==> config.mk <==
export PLATFORM = ihp-sg13g2
export DESIGN_NAME = mem_wb_stage
export DESIGN_NICKNAME = d
export VERILOG_FILES = /design/src/rtl/mem_wb_stage_pkg.sv /design/src/rtl/mem_wb_stage_timeout.sv /design/src/rtl/mem_wb_stage.sv
export SDC_FILE = /design/constraint.sdc
export NUM_CORES = 1
export LEC_CHECK = 0
export BUFFER_PORTS_ARGS = -buffer_cell sg13g2_buf_2
export CAP_MARGIN = 40
export CORE_MARGIN = 20
export CORE_UTILIZATION = 30
export DETAILED_ROUTE_END_ITERATION = 8
export SKIP_LAST_GASP = 1
export SYNTH_ARGS = -nofsm -noshare
export SYNTH_HDL_FRONTEND = slang
export SYNTH_SLANG_ARGS = --single-unit
==> constraint.sdc <==
create_clock -name clk -period 1.2 [get_ports clk]
set_input_delay 0.24 -clock clk [delete_from_list [all_inputs] [get_ports clk]]
set_output_delay 0.24 -clock clk [all_outputs]
set_load 0.1 [all_outputs]
==> src/rtl/mem_wb_stage_pkg.sv <==
// Shared types and constants for the memory / writeback stage.
package mem_wb_stage_pkg;

   // Stage sequencing: idle/accepting, waiting on data memory, one-cycle retire.
   typedef enum logic [1:0] {
      MWB_IDLE = 2'd0,
      MWB_REQ  = 2'd1,
      MWB_WB   = 2'd2
   } mwb_state_e;

   // Writeback data select, consumed by the register-file write mux in decode.
   localparam logic [1:0] WD_FROMALU = 2'd0;
   localparam logic [1:0] WD_FROMMEM = 2'd1;
   localparam logic [1:0] WD_FROMPC  = 2'd2;

   // Destination register select.
   localparam logic [1:0] RD_RT = 2'd0;
   localparam logic [1:0] RD_RD = 2'd1;
   localparam logic [1:0] RD_RA = 2'd2;

   // Instruction parked while its memory access is outstanding.
   typedef struct packed {
      logic [31:0] instr;
      logic [31:0] pc_add4;
      logic [31:0] aluout;
      logic        regwr;
      logic [1:0]  wdsel;
      logic [1:0]  rdsel;
      logic        is_load;
   } mwb_op_t;

   // Word accesses only: any set low address bit is an alignment fault.
   function automatic logic misaligned(input logic [31:0] addr);
      return addr[1:0] != 2'b00;
   endfunction

endpackage

==> src/rtl/mem_wb_stage_timeout.sv <==
// Saturating wait counter for a data-memory request; flags the last allowed cycle.
module dm_timeout_cnt #(
   parameter int unsigned LIMIT = 255,
   parameter int unsigned CNT_W = 16
) (
   input  logic clk,
   input  logic rst,
   input  logic clr,
   input  logic inc,
   output logic expire
);

   localparam logic [CNT_W-1:0] TOP  = CNT_W'(LIMIT);
   localparam logic [CNT_W-1:0] LAST = CNT_W'(LIMIT - 1);

   logic [CNT_W-1:0] cnt;

   // expire fires on the cycle whose increment would reach LIMIT, so the
   // request is visible for exactly LIMIT cycles before it is abandoned.
   assign expire = inc && (cnt == LAST);

   // Count un-acked request cycles; clear on reset or on entry to a new request.
   always_ff @(posedge clk) begin
      // NOTE: reset is synchronous here, so it lives inside the clocked branch
      // and never appears in the sensitivity list.
      if (!rst || clr) begin
         cnt <= '0;
      end else if (inc && cnt != TOP) begin
         cnt <= cnt + CNT_W'(1);
      end
   end

endmodule

==> src/rtl/mem_wb_stage.sv <==
// Memory access and writeback staging between execute and the register file.
module mem_wb_stage
   import mem_wb_stage_pkg::*;
#(
   parameter int unsigned DM_TIMEOUT = 255,
   parameter int unsigned CNT_W      = 16
) (
   input  logic        clk,
   input  logic        rst,
   input  logic        ex_valid,
   output logic        ex_ready,
   input  logic [31:0] ex_instr,
   input  logic [31:0] ex_pc_add4,
   input  logic [31:0] ex_aluout,
   input  logic [31:0] ex_stdata,
   input  logic        ex_memrd,
   input  logic        ex_memwr,
   input  logic        ex_regwr,
   input  logic [1:0]  ex_wdsel,
   input  logic [1:0]  ex_rdsel,
   output logic        dm_req,
   output logic        dm_we,
   output logic [31:0] dm_addr,
   output logic [31:0] dm_wdata,
   input  logic        dm_ack,
   input  logic [31:0] dm_rdata,
   output logic [31:0] wb_instr,
   output logic [31:0] wb_pc_add4,
   output logic [31:0] wb_aluout,
   output logic [31:0] wb_memout,
   output logic        wb_regwr,
   output logic [1:0]  wb_wdsel,
   output logic [1:0]  wb_rdsel,
   output logic        err,
   input  logic        err_clr
);

   mwb_state_e state;
   mwb_op_t    op;

   logic is_mem;
   logic bad_addr;
   logic start_req;
   logic wait_cyc;
   logic timeout;
   logic err_set;

   assign ex_ready  = (state == MWB_IDLE) && rst;
   assign is_mem    = ex_memrd || ex_memwr;
   assign bad_addr  = misaligned(ex_aluout);
   assign start_req = ex_ready && ex_valid && is_mem && !bad_addr;
   assign wait_cyc  = (state == MWB_REQ) && !dm_ack;
   assign err_set   = (ex_ready && ex_valid && is_mem && bad_addr) || timeout;

   dm_timeout_cnt #(
      .LIMIT (DM_TIMEOUT),
      .CNT_W (CNT_W)
   ) u_tmo (
      .clk    (clk),
      .rst    (rst),
      .clr    (start_req),
      .inc    (wait_cyc),
      .expire (timeout)
   );

   // Stage FSM with registered memory-port and writeback outputs.
   always_ff @(posedge clk) begin
      if (!rst) begin
         state      <= MWB_IDLE;
         op         <= '0;
         dm_req     <= 1'b0;
         dm_we      <= 1'b0;
         dm_addr    <= '0;
         dm_wdata   <= '0;
         wb_instr   <= '0;
         wb_pc_add4 <= '0;
         wb_aluout  <= '0;
         wb_memout  <= '0;
         wb_regwr   <= 1'b0;
         wb_wdsel   <= '0;
         wb_rdsel   <= '0;
         err        <= 1'b0;
      end else begin
         // NOTE: non-blocking assignments throughout, so every branch reads the
         // pre-edge value of state and op regardless of statement order.
         wb_regwr <= 1'b0;
         case (state)
            MWB_IDLE: begin
               if (ex_valid) begin
                  if (start_req) begin
                     state    <= MWB_REQ;
                     op       <= '{instr: ex_instr, pc_add4: ex_pc_add4,
                                   aluout: ex_aluout, regwr: ex_regwr,
                                   wdsel: ex_wdsel, rdsel: ex_rdsel,
                                   is_load: ex_memrd};
                     dm_req   <= 1'b1;
                     dm_we    <= ex_memwr && !ex_memrd;
                     dm_addr  <= ex_aluout;
                     dm_wdata <= ex_stdata;
                  end else begin
                     // ALU op, or a memory op rejected for alignment: retire now.
                     wb_instr   <= ex_instr;
                     wb_pc_add4 <= ex_pc_add4;
                     wb_aluout  <= ex_aluout;
                     wb_wdsel   <= ex_wdsel;
                     wb_rdsel   <= ex_rdsel;
                     wb_regwr   <= ex_regwr && !is_mem;
                  end
               end
            end
            MWB_REQ: begin
               if (dm_ack || timeout) begin
                  state      <= MWB_WB;
                  dm_req     <= 1'b0;
                  wb_instr   <= op.instr;
                  wb_pc_add4 <= op.pc_add4;
                  wb_aluout  <= op.aluout;
                  wb_wdsel   <= op.wdsel;
                  wb_rdsel   <= op.rdsel;
                  // An ack wins over a same-cycle timeout.
                  if (dm_ack) begin
                     wb_memout <= dm_rdata;
                     wb_regwr  <= op.regwr && op.is_load;
                  end
               end
            end
            MWB_WB:  state <= MWB_IDLE;
            default: state <= MWB_IDLE;
         endcase
         // A new fault takes priority over a clear in the same cycle.
         err <= err_set || (err && !err_clr);
      end
   end

endmodule

* Word-level counts from Yosys, hierarchy flattened
Cells that the tools add are included.
W data, S select, Z words.
** Word-level totals
- Flip-flop bits (word level) :: 288
- Bits of input ports :: 172
- Logic and storage cells :: 92
** Operators by class
- Add/subtract/negate cells :: 1
- Eq/ne operators :: 7
- Multiplexer cells :: 33
- Reduce and logical (&&, ||, !) cells :: 31
** Operator list (count)
- $mux W32 :: 9
- $pmux W32 S2 :: 3
- $mux W2 :: 9
- $add A16 B1 Y16 const B :: 1
- $eq A16 B8 Y1 const B :: 1
- $ne A16 B8 Y1 const B :: 1
- $logic_and A1 B1 Y1 :: 12
- $pmux W2 S2 :: 3
- $reduce_and A3 Y1 :: 3
- $reduce_and A4 Y1 :: 2
- $mux W1 :: 7
- $logic_not A1 Y1 :: 6
- $logic_or A1 B1 Y1 :: 5
- $ne A2 B1 Y1 const B :: 2
- $ne A2 B2 Y1 const B :: 2
- $pmux W1 S2 :: 2
- $reduce_bool A2 Y1 :: 2
- $eq A2 B1 Y1 const B :: 1
- $logic_not A2 Y1 :: 1

* Logic depth before layout (Yosys ltp)
Gate-level depths: netlist (run 1).
- Depth in word-level cells :: 8
- Mapped depth :: 9
- Depth with buffers taken out :: 5

* Hierarchy
Synthesis (run 1) repeated with hierarchy kept, for this count alone.
** Second synthesis, totals
- Cells, all modules :: 1545
- Area total of the unflattened synthesis :: 25887.9 µm²
** By module, submodules not included
- mem_wb_stage :: instances 1, cells an instance 1448, area an instance 24265.8 µm², sequential area each 13325.0 µm²
- dm_timeout_cnt :: instances 1, cells an instance 97, area an instance 1622.1 µm², sequential area each 783.8 µm²

* Worst setup path before layout (run 1)
No wires, ideal clock.
- Path type :: input to output
- From :: input rst
- To :: output ex_ready
- Arrival :: 1.268 ns
- Data required time :: 0.960 ns
- Setup slack :: -0.308 ns
- Stages :: 5
- Path buffers :: 3
- Cells stage by stage :: buf_2 -> inv_4 -> buf_1 -> buf_1 -> nor2_1
** Between the ends
- Longest elaborated chain between the ends :: 1
** RTL lines
- from (decl) :: RTL line mem_wb_stage.sv:9 : input logic rst,
- $logic_and A1 B1 Y1 :: RTL line mem_wb_stage.sv:48 : assign ex_ready = (state == MWB_IDLE) && rst;
- to (decl) :: RTL line mem_wb_stage.sv:11 : output logic ex_ready,
No other way between the ends.

* Final worst setup path (run 1)
- From :: register state[1]
- To :: register wb_instr[29]
** Between the ends
- Longest elaborated chain between the ends :: 7
- Elaborated cells on any way between the ends :: 15
- Those cells by class :: 4 x eq/ne; 1 x mux; 10 x reduce/logical
** RTL lines
- from (decl) :: RTL line mem_wb_stage.sv:38 : mwb_state_e state;
- from (signal assigned) :: RTL line mem_wb_stage.sv:69 : state <= MWB_IDLE;
- from (signal assigned) :: RTL line mem_wb_stage.sv:91 : state <= MWB_REQ;
- from (signal assigned) :: RTL line mem_wb_stage.sv:113 : state <= MWB_WB;
- $logic_not A2 Y1 :: RTL line mem_wb_stage.sv:48, mem_wb_stage.sv:87
- $logic_and A1 B1 Y1 :: RTL line mem_wb_stage.sv:48
- $logic_and A1 B1 Y1 (3 in a row) :: RTL line mem_wb_stage.sv:51 : assign start_req = ex_ready && ex_valid && is_mem && !bad_addr;
- $ne A2 B2 Y1 (no source line)
- $reduce_and A4 Y1 (no source line)
- to (signal assigned) :: RTL line mem_wb_stage.sv:102 : wb_instr <= ex_instr;
- to (signal assigned) :: RTL line mem_wb_stage.sv:115 : wb_instr <= op.instr;
- to (decl) :: RTL line mem_wb_stage.sv:27 : output logic [31:0] wb_instr,
Parallel ways exist; a longest one is shown, timed or not.
A chain may end at the register's enable or synchronous reset.

==> metrics.csv, run 1 <==
stage,metric,value,unit
final_layout,antenna_cells,0,
floorplanning,dieArea,109000,um2
final_layout,num-fill-cells,4659,
status,violations,negative setup slack,
place,finalWeightedCongestion,0.561,
floorplanning,io-pin-count,373,
timing,setup_tns,-32.41,ns
cts,cts_buffer_depth,3,
critical_path,arrival,1.53,ns
floorplanning,die_x,329,um
critical_path,critPathMaxFanout,7,
final_layout,area_growth,53.9,%
critical_path,endpoint_kind,flop,
logic_synthesis,syn_area,25100,um2
critical_path,r2r_cells,9,
detailed_routing,wl_metal4,1280,um
timing,finalMaxSlewViolations,0,
logic_synthesis,syn_inst,1448,
global_routing,antenna_found_initial,0,
timing,final-setup-viol-count,254,
critical_path,r2r_end,wb_instr[29],
timing,layout_min_cycle_time,1.41,ns
timing,worst_slew_pin_slew,0.259,ns
pwr,ir_worst_vdd,0.0138,V
cts,cts.sinks,288,
timing,maxSlewHeadroom,0.897,
timing,max_freq,0.711,GHz
cts,clk_latency,0.27,ns
logic_synthesis,synth_top_area_share,0.561,
detailed_routing,drt_iter0_markers,716,
critical_path,required,1.32,ns
critical_path,critPathLaunchType,flop,
cts,cts_root_buf,buf_16,
cts,cts_tree,done,
timing,timing.final.crit_share,1.17,
timing,fin_ws,-0.207,ns
timing,fanout_violations,0,
logic_synthesis,synth-seq-cells,288,
detailed_routing,wl_metal3,27800,um
final_layout,final_nets,2500,
flow_run,maxCapViolCount,0,
final_layout,layout_commonest_cell,buf_2,
timing,fin_worst_skew,0.00663,ns
critical_path,rrSetupSlack,-0.21,ns
final_layout,final_cell_mix,"buf_2 (409), dfrbpq_1 (288), tiehi (288), nand2_1 (208), buf_1 (154)",
detailed_routing,routed_wirelength,67200,um
detailed_routing,routedWlPerCell,28.8,um
pwr,p_leak,3040,nW
floorplanning,n_tap_cell,0,
logic_synthesis,yosysWarnings,1,
detailed_routing,drc,0,
critical_path,crit_type,reg2reg,
detailed_routing,topRoutingLayerUsed,Metal4,
timing,hold_viol_final,0,
place,dpl.hpwl,52400,um
pwr,power.density,662,nW/um2
global_routing,grt_max_degree,9,
global_routing,overflow,0,
logic_synthesis,synth.yosys.seq_area_share,0.561,
floorplanning,rows,75,
global_routing,grtUsageTotal,0.0775,
min_path,worst_hold_path_type,in2reg,
floorplanning,die_h,329,um
timing,whs,0.135,ns
status,status,"finished, violations left",
floorplanning,coreArea,81900,um2
min_path,whs_endpoint,dm_wdata[8],
min_path,holdPathStages,3,
detailed_routing,routed-via-count,12745,
final_layout,drive_gt1_frac,0.367,
detailed_routing,via_per_inst,5.47,
timing,rsz0062_at_grt,yes,
logic_synthesis,synth_cell_types,32,
logic_synthesis,synth.area.top_cells,"dfrbpq_1 (56%), nand2_1 (8.7%), mux2_1 (7.3%)",
detailed_routing,ant_nets,0,
cts,numCtsBuffers,45,
detailed_routing,wl_metal2,38100,um
logic_synthesis,synth_top_cell_by_area,dfrbpq_1,
global_routing,grt_pass1_wl,98000,um
logic_synthesis,avgSynthCellArea,17.4,um2
global_routing,grt_pass1_vias,13377,
cts,htreeDepth,3,
floorplanning,start_util,0.307,
min_path,hold_start,ex_stdata[8],
final_layout,final_util,0.472,
detailed_routing,drt_pass1_iterations,5,
cts,path_clk_slew,0.02,ns
place,io_buffer_count,372,
critical_path,reg2reg_from,state[1],
==> flip-flops by register name, summed over array words and instances (netlist names) <==
name        flops
dm_req          1
dm_wdata       32
dm_we           1
err             1
op            102
state           2
u_tmo.cnt      16
wb_aluout      32
wb_instr       32
wb_memout      32
wb_pc_add4     32
wb_rdsel        2
wb_regwr        1
wb_wdsel        2
==> Yosys cell counts <==
master,number
and4_1,4
nand3b_1,1
dfrbpq_1,288
inv_1,106
buf_2,34
nor4_1,2
a22oi_1,1
inv_4,1
nor3_1,101
a21o_1,2
mux2_1,101
nand4_1,4
nor4_2,2
buf_1,119
a21oi_1,169
tiehi,1
nand2_2,1
nand2_1,301
nand2b_1,3
xor2_1,9
nor2_1,18
buf_8,1
or2_1,3
buf_4,11
or3_1,1
xnor2_1,2
nand3_1,41
a221oi_1,100
and2_1,5
o21ai_1,10
and3_1,3
nor2b_1,3
==> cell families after synthesis <==
kind of cell / synth area share
simple gates: 0.158
xor+xnor: 0.00635
buf+inv: 0.0773
other cells: 0.000289
flops: 0.561
compound gates: 0.124
mux: 0.0729
==> routing by layer <==
layer,up-vias,global-route usage
Metal4,0,0.000707
Metal3,170,0.117
Metal2,5909,0.201
Metal1,6666,-
Metal5,-,0
==> worst max-delay path, cell delays in order, from the launching register on <==
cell and delay, ns:
dfrbpq_1 0.17, or2_1 0.14, nor4_2 0.12, buf_2 0.13, nor2b_2 0.17, buf_8 0.14, buf_16 0.11, buf_16 0.07
nor3_2 0.03, a221oi_1 0.16
==> how the worst max path moves through the flow <==
| stage | from | to | slack [ns] |
|---|---|---|---|
| floorplan | u_tmo.cnt[2] | wb_aluout[0] | -0.05 |
| global placement | ex_valid | op[58] | -0.41 |
| detailed placement | ex_valid | wb_aluout[16] | -0.51 |
| CTS | state[1] | wb_pc_add4[30] | -0.20 |
| global route | state[1] | wb_instr[29] | -0.31 |
| finish | state[1] | wb_instr[29] | -0.21 |
==> power breakdown <==
group / internal (mW) / switching (mW) / total [mW]
Clock: 5.94 / 3.00 / 8.94
Sequential: 13.4 / 0.142 / 13.6
Combinational: 1.04 / 2.04 / 3.08
Total: 20.4 / 5.19 / 25.6
==> area by class of cell <==
type | count | area (um2) | share of cell area
clock buffer | 49 | 2220 | 0.0575
multi-input combinational | 887 | 10300 | 0.267
inverter | 107 | 588 | 0.0152
sequential | 288 | 14100 | 0.365
tie | 288 | 2090 | 0.0540
timing repair buffer | 711 | 9340 | 0.241
==> metrics by stage <==
stage               instances  worst slack, ns  instance area (um2)  total power, mW
floorplan                1735          -0.0529                27300             15.4
global placement         2234           -0.407                32800             16.4
detailed placement       2237           -0.515                32800             16.4
CTS                      2304           -0.196                37200             25.6
global route             2330           -0.307                38700             26.3
finish                   2330           -0.207                38700             25.6
==> repair_timing <==
| action | CTS | global route |
|---|---|---|
| endpoints found under the setup margin | 287 | 289 |
| resized for setup | 247 | 171 |
| setup buffers | 19 | 30 |
| pin swaps | 120 | 151 |
| hold buffers | 0 | 0 |
(Power assumes the default switching activity.)
==> inputs of run 2 (changes only) <==
--- a/config.mk
+++ b/config.mk
@@ -5,6 +5,7 @@
 export SDC_FILE = /design/constraint.sdc
 export NUM_CORES = 1
 export LEC_CHECK = 0
+export ABC_AREA = 1
 export BUFFER_PORTS_ARGS = -buffer_cell sg13g2_buf_2
 export CAP_MARGIN = 40
 export CORE_MARGIN = 20
==> constraint.sdc (replaced) <==
create_clock -name clk -period 1.2 [get_ports clk]
set_input_delay 0.24 -clock clk [delete_from_list [all_inputs] [get_ports clk]]
set_output_delay 0.24 -clock clk [all_outputs]
set_load 0.05 [all_outputs]
==> run 2 against run 1 <==
  * The run still ends with negative setup slack unresolved
  * First-iteration DRC count shrank 40%
  * Design area shrank 3.0%
  * Sequential power is essentially flat
  * Wire length shrank 5.7%
  * Critical path depth grew 5
  * Core utilization is essentially flat
  * Clock power is essentially flat
  * Maximum frequency grew 0.26%
  * Largest power group unchanged
==> metrics.csv, run 2 <==
stage,metric,value,unit,change
logic_synthesis,synth_cell_types,26,,was 32
detailed_routing,wl_metal4,1320,um,was 1280 um
critical_path,startpoint,u_tmo.cnt[11],,was state[1]
global_routing,grt_max_degree,9,,unchanged
detailed_routing,drt_iter0_markers,428,,was 716
critical_path,critPathMaxFanout,8,,was 7
timing,timing.final.crit_share,1.17,,about the same
min_path,worst_hold_path_type,in2reg,,unchanged
logic_synthesis,synth_comb_area_leader,compound AO/OA/AOI/OAI gates,,was simple AND/OR/NAND/NOR gates
place,finalWeightedCongestion,0.582,,was 0.561
place,pre_cts_slack,-0.326,ns,was -0.515 ns
logic_synthesis,muxShareOfSynthArea,0,,was 0.0729
pwr,power.density,668,nW/um2,was 662 nW/um2
floorplanning,rows,74,,was 75
floorplanning,coreArea,79500,um2,was 81900 um2
logic_synthesis,synth_top_cell_by_area,dfrbpq_1,,unchanged
timing,max_freq,0.713,GHz,was 0.711 GHz
critical_path,critPathLaunchType,flop,,unchanged
logic_synthesis,synth.yosys.seq_area_share,0.582,,was 0.561
critical_path,reg2reg_from,u_tmo.cnt[11],,was state[1]
min_path,hold_start,dm_rdata[8],,was ex_stdata[8]
detailed_routing,routed_wirelength,63400,um,was 67200 um
logic_synthesis,synth_most_common_cell,a21oi_1,,was nand2_1
logic_synthesis,synth_compound_area_frac,0.201,,was 0.124
logic_synthesis,avgSynthCellArea,15.7,um2,was 17.4 um2
final_layout,regMostFlops,op,,unchanged
cts,cts_tree,done,,unchanged
timing,worst_slew_pin_slew,0.193,ns,was 0.259 ns
logic_synthesis,syn_area,24300,um2,was 25100 um2
timing,layout_min_cycle_time,1.40,ns,was 1.41 ns
floorplanning,die_h,324,um,was 329 um
timing,fanout_violations,0,,unchanged
min_path,holdPathStages,3,,unchanged
timing,fin_ws,-0.203,ns,was -0.207 ns
cts,cts_buffer_depth,3,,unchanged
final_layout,antenna_cells,0,,unchanged
final_layout,layout_commonest_cell,buf_2,,unchanged
cts,cts_root_buf,buf_16,,unchanged
floorplanning,io-pin-count,373,,unchanged
critical_path,arrival,1.55,ns,was 1.53 ns
global_routing,antenna_found_initial,0,,unchanged
critical_path,required,1.34,ns,was 1.32 ns
pwr,ir_worst_vdd,0.00938,V,was 0.0138 V
critical_path,endpoint_kind,flop,,unchanged
cts,numCtsBuffers,45,,unchanged
floorplanning,n_tap_cell,0,,unchanged
logic_synthesis,synth_top_area_share,0.582,,was 0.561
critical_path,r2r_cells,14,,was 9
logic_synthesis,yosys-top-cells-count,"a21oi_1 (369), nor2_1 (329), dfrbpq_1 (288)",,"was nand2_1 (301), dfrbpq_1 (288), a21oi_1 (169)"
timing,hold_viol_final,0,,unchanged
detailed_routing,routed-via-count,12408,,was 12745
detailed_routing,wl_metal3,26300,um,was 27800 um
detailed_routing,ant_nets,0,,unchanged
cts,cts.sinks,288,,unchanged
place,placedCellCount,2348,,was 2237
status,status,"finished, violations left",,unchanged
cts,htreeDepth,3,,unchanged
global_routing,grt_pass1_wl,92400,um,was 98000 um
floorplanning,start_util,0.305,,was 0.307
flow_run,maxCapViolCount,0,,unchanged
logic_synthesis,synth.area.top_cells,"dfrbpq_1 (58%), a21oi_1 (14%), nor2_1 (9.8%)",,"was dfrbpq_1 (56%), nand2_1 (8.7%), mux2_1 (7.3%)"
logic_synthesis,synth-simple-area-share,0.122,,was 0.158
cts,hold_buffers,0,,unchanged
floorplanning,die_x,324,um,was 329 um
place,io_buffer_count,372,,unchanged
logic_synthesis,synth_xor_area_frac,0,,was 0.00635
detailed_routing,wl_metal2,35700,um,was 38100 um
timing,finalMaxSlewViolations,0,,unchanged
final_layout,drive_gt1_frac,0.328,,was 0.367
detailed_routing,drc,0,,unchanged
timing,fin_worst_skew,0.00763,ns,was 0.00663 ns
logic_synthesis,yosysWarnings,1,,unchanged
final_layout,area_growth,54.6,%,was 53.9%
timing,final-setup-viol-count,143,,was 254
global_routing,grtUsageTotal,0.0755,,was 0.0775
global_routing,overflow,0,,unchanged
logic_synthesis,synthFlopType,dfrbpq_1,,unchanged
detailed_routing,via_per_inst,5.07,,was 5.47
final_layout,fin_cells,2447,,was 2330
place,dpl.hpwl,50000,um,was 52400 um
final_layout,final_cell_mix,"buf_2 (408), a21oi_1 (335), tiehi (288), dfrbpq_1 (283), nor2_1 (209)",,"was buf_2 (409), dfrbpq_1 (288), tiehi (288), nand2_1 (208), buf_1 (154)"
detailed_routing,routedWlPerCell,25.9,um,was 28.8 um
final_layout,largest_register_ffs,102,,unchanged
cts,clk_latency,0.27,ns,about the same
global_routing,grt_pass1_vias,12671,,was 13377
logic_synthesis,syn_inst,1546,,was 1448
logic_synthesis,synth-seq-cells,288,,unchanged
floorplanning,dieArea,105000,um2,was 109000 um2
status,violations,negative setup slack,,unchanged
pwr,p_leak,2940,nW,was 3040 nW
timing,maxSlewHeadroom,0.923,,was 0.897
detailed_routing,drt_pass1_iterations,5,,unchanged
final_layout,num-fill-cells,4606,,was 4659
final_layout,final_nets,2617,,was 2500
critical_path,crit_type,reg2reg,,unchanged
timing,rsz0062_at_grt,yes,,unchanged
cts,path_clk_slew,0.03,ns,was 0.02 ns
==> run 2: changes by cell type in the layout (fill, tap and decap cells not counted), sizes merged, moves of 78 or more <==
| cell | change |
|---|---|
| a21oi | +200 |
| inv | +78 |
| nor2 | +312 |
| o21ai | +156 |
| nand2 | -279 |
| a221oi | -99 |
| mux2 | -101 |
| nor3 | -78 |
==> run 2: metal layers <==
metal	GRT usage	up-vias	share of wire
Metal4	0.00113	0	0.021
Metal2	0.192	5486	0.56
Metal3	0.116	184	0.42
Metal1	-	6738	-
Metal5	0	-	0
==> run 2: through the flow <==
stage	TNS (ns)	power [mW]	hold slack [ns]	cell area [um2]	utilization
2_1_floorplan	0	14.8	0.262	26400	-
3_3_place_gp	-42.51	15.7	0.277	31900	0.401
3_5_place_dp	-50.02	15.7	0.282	31900	0.402
4_1_cts	-14.55	24.9	0.0823	35000	0.441
5_1_grt	-35.27	25.8	0.0842	37500	0.472
6_report	-17.37	25.1	0.130	37500	0.472
==> run 2: layout make-up <==
class,count,area (um2),share of cell area
repair buffers,708,9420,0.251
inverters,185,1050,0.0281
multi-input cells,929,8610,0.229
tie cells,288,2090,0.0557
flip-flops and latches,288,14100,0.376
clock buffers,49,2220,0.0592
==> run 2: final timing paths <==
path | to | slack [ns]
setup / recovery | wb_instr[18] | -0.20
hold / removal | wb_memout[8] | 0.13
setup reg to reg | wb_instr[18] | -0.20
hold reg to reg | op[70] | 0.29
==> run 2: what timing repair did <==
action / in CTS / in global routing
pin swaps: 10 / 62
setup endpoints to repair: 236 / 236
resized for setup: 113 / 264
setup buffers: 15 / 44
==> run 2: cell families after synthesis <==
logic type,after synthesis
compound gates,537
simple gates,392
buf+inv,328
flops,288
other cells,1
==> run 2: worst max-delay path, stage by stage, from the launching register on <==
cell	delay (ns)
dfrbpq_2	0.18
inv_2	0.03
nand2b_1	0.07
nor2_2	0.07
nand2_2	0.07
nor3_2	0.08
nand2b_1	0.11
nand2_2	0.06
nand2_2	0.12
buf_8	0.13
buf_16	0.09
buf_16	0.08
nor2_2	0.06
a21oi_2	0.03
nor2_1	0.07
==> run 2: report_power, final <==
group          internal, mW  switching (mW)
combinational          1.06            1.46
clock                  5.94            3.02
sequential             13.4           0.139
==> inputs of run 3 (changes only) <==
==> constraint.sdc (replaced) <==
create_clock -name clk -period 1.2 [get_ports clk]
set_input_delay 0.24 -clock clk [delete_from_list [all_inputs] [get_ports clk]]
set_output_delay 0.24 -clock clk [all_outputs]
set_load 0.02 [all_outputs]
==> run 3 against run 2 <==
  * Core utilization decreased by 3.5 points
  * The flow still finishes with violations (negative setup slack)
  * Critical endpoint is now wb_aluout[28]
  * Highest routed layer unchanged
  * Sequential cell count unchanged
  * First-iteration DRC count up 20%
==> metrics.csv, run 3 (synthesis gave the netlist of run 2 again) <==
stage,metric,value,unit,change
status,status,"finished, violations left",,unchanged
status,violations,negative setup slack,,unchanged
timing,fin_worst_skew,0.00658,ns,was 0.00763 ns
detailed_routing,routedWlPerCell,25.9,um,about the same
detailed_routing,drt_pass1_iterations,5,,unchanged
timing,fanout_violations,0,,unchanged
critical_path,critPathMaxFanout,8,,unchanged
place,io_buffer_count,372,,unchanged
cts,htreeDepth,3,,unchanged
pwr,p_total,24.5,mW,was 25.1 mW
final_layout,largest_register_ffs,102,,unchanged
detailed_routing,drt_iter0_markers,512,,was 428
final_layout,final_cell_mix,"buf_2 (428), a21oi_1 (348), tiehi (288), dfrbpq_1 (282), nor2_1 (265)",,"was buf_2 (408), a21oi_1 (335), tiehi (288), dfrbpq_1 (283), nor2_1 (209)"
critical_path,crit_type,reg2reg,,unchanged
floorplanning,die_x,324,um,unchanged
timing,final-setup-viol-count,174,,was 143
detailed_routing,drc,0,,unchanged
cts,cts_tree,done,,unchanged
final_layout,fin_cells,2389,,was 2447
final_layout,final_nets,2559,,was 2617
floorplanning,die_h,324,um,unchanged
critical_path,r2r_end,wb_aluout[28],,was wb_instr[18]
critical_path,r2r_cells,14,,unchanged
global_routing,grt_pass1_wl,91100,um,was 92400 um
floorplanning,coreArea,79500,um2,unchanged
cts,clk_latency,0.27,ns,about the same
critical_path,reg2reg_from,u_tmo.cnt[11],,unchanged
detailed_routing,wl_metal4,1410,um,was 1320 um
min_path,worst_hold_path_type,in2reg,,unchanged
critical_path,critPathLaunchType,flop,,unchanged
detailed_routing,ant_nets,0,,unchanged
floorplanning,dieArea,105000,um2,unchanged
flow_run,maxCapViolCount,0,,unchanged
critical_path,rrSetupSlack,-0.12,ns,was -0.20 ns
place,placedCellCount,2324,,was 2348
floorplanning,io-pin-count,373,,unchanged
critical_path,arrival,1.47,ns,was 1.55 ns
critical_path,path_cells,inv_2 -> nand2b_1 -> nor2_2 -> nand2_2 -> nor3_2 -> nand2b_1 -> nand2_2 -> nand2_2 -> buf_8 -> buf_16 -> buf_2 -> nor2_1 -> a21oi_1 -> nor2_1,,was inv_2 -> nand2b_1 -> nor2_2 -> nand2_2 -> nor3_2 -> nand2b_1 -> nand2_2 -> nand2_2 -> buf_8 -> buf_16 -> buf_16 -> nor2_2 -> a21oi_2 -> nor2_1
final_layout,regMostFlops,op,,unchanged
cts,cts.sinks,288,,unchanged
place,dpl.hpwl,50400,um,was 50000 um
critical_path,critical_path_buf_inv_count,4,,unchanged
global_routing,antenna_found_initial,0,,unchanged
place,finalWeightedCongestion,0.591,,was 0.582
final_layout,drive_gt1_frac,0.284,,was 0.328
final_layout,area_growth,43.2,%,was 54.6%
critical_path,cpPeakStageDelay,0.18,ns,about the same
pwr,power.density,704,nW/um2,was 668 nW/um2
timing,fin_ws,-0.119,ns,was -0.203 ns
final_layout,final_util,0.437,,was 0.472
timing,layout_min_cycle_time,1.32,ns,was 1.40 ns
critical_path,critPathSlowestCell,dfrbpq_2,,unchanged
floorplanning,rows,74,,unchanged
cts,cts_buffer_depth,3,,unchanged
final_layout,antenna_cells,0,,unchanged
min_path,hold_start,ex_stdata[9],,was dm_rdata[8]
timing,rsz0062_at_grt,yes,,unchanged
critical_path,required,1.35,ns,was 1.34 ns
timing,hold_viol_final,0,,unchanged
critical_path,crit_top_cell,nand2_2,,unchanged
global_routing,overflow,0,,unchanged
pwr,p_leak,3030,nW,was 2940 nW
cts,hold_buffers,0,,unchanged
detailed_routing,routed_wirelength,61900,um,was 63400 um
critical_path,endpoint_kind,flop,,unchanged
global_routing,grtUsageTotal,0.0749,,was 0.0755
cts,numCtsBuffers,45,,unchanged
detailed_routing,routed-via-count,12268,,was 12408
timing,timing.final.crit_share,1.10,,was 1.17
min_path,holdPathStages,3,,unchanged
detailed_routing,wl_metal3,25300,um,was 26300 um
cts,cts_root_buf,buf_16,,unchanged
timing,max_freq,0.758,GHz,was 0.713 GHz
timing,worst_slew_pin_slew,0.204,ns,was 0.193 ns
critical_path,crit_family,simple AND/OR/NAND/NOR gates,,unchanged
floorplanning,n_tap_cell,0,,unchanged
timing,finalMaxSlewViolations,0,,unchanged
cts,path_clk_slew,0.03,ns,about the same
global_routing,grt_max_degree,9,,unchanged
floorplanning,start_util,0.305,,unchanged
detailed_routing,wl_metal2,35200,um,was 35700 um
detailed_routing,via_per_inst,5.14,,was 5.07
global_routing,grt_pass1_vias,12509,,was 12671
pwr,ir_worst_vdd,0.0191,V,was 0.00938 V
min_path,whs_endpoint,dm_wdata[9],,was wb_memout[8]
final_layout,layout_commonest_cell,buf_2,,unchanged
timing,maxSlewHeadroom,0.919,,was 0.923
run 3: changes by cell type in the layout (fill, tap and decap cells not counted), moves of 20 or more:
cell,change
nor2_1,+56
nor2_2,-56
buf_16,-44
buf_8,-23
buf_1,-20
buf_2,+20
run 3: worst min-delay path, stage by stage:
cell	delay (ns)
buf_2	0.06
inv_1	0.03
a21oi_1	0.04
run 3: power by group:
part           total (mW)  internal [mW]  switching [mW]
sequential           13.6           13.4           0.134
clock                8.96           5.94            3.02
combinational        1.92          0.835            1.09
run 3: area by class of cell:
type | instances | area, um2
Fill cell | 4848 | 44700
Sequential cell | 288 | 14100
Multi-Input combinational cell | 929 | 8220
Timing Repair Buffer | 650 | 7050
Clock buffer | 49 | 2220
Tie cell | 288 | 2090
Inverter | 185 | 1030
run 3: repair_timing:
action,4_1_cts,5_1_grt
gates cloned,0,0
setup buffers,11,6
setup endpoints to repair,238,260
pin swaps,2,33
gates resized for setup,43,123
run 3: worst max path at each step:
stage	depth (start not counted)	end	slack, ns	start
6_report	14	wb_aluout[28]	-0.12	u_tmo.cnt[11]
5_1_grt	12	wb_instr[15]	-0.23	state[1]
4_1_cts	14	wb_pc_add4[8]	-0.11	u_tmo.cnt[8]
3_5_place_dp	11	dm_wdata[15]	-0.27	ex_valid
3_3_place_gp	9	op[57]	-0.28	ex_aluout[0]
2_1_floorplan	9	u_tmo.cnt[15]	0.09	state[1]
run 3: routing by layer:
metal,global-route usage,up-vias,part of all wire
Metal1,-,6622,-
Metal2,0.195,5478,0.57
Metal3,0.112,168,0.41
Metal4,0.000885,0,0.023
Metal5,0,-,0
run 3: metrics by stage:
stage | instance area, um2 | hold WS [ns] | setup slack, ns | TNS (ns)
detailed placement | 31400 | 0.284 | -0.273 | -51.25
finish | 34700 | 0.131 | -0.119 | -12.09
global route | 34700 | 0.0833 | -0.225 | -36.40
global placement | 31400 | 0.278 | -0.283 | -47.77
CTS | 33900 | 0.0786 | -0.110 | -11.56
floorplan | 26300 | 0.262 | 0.0873 | 0
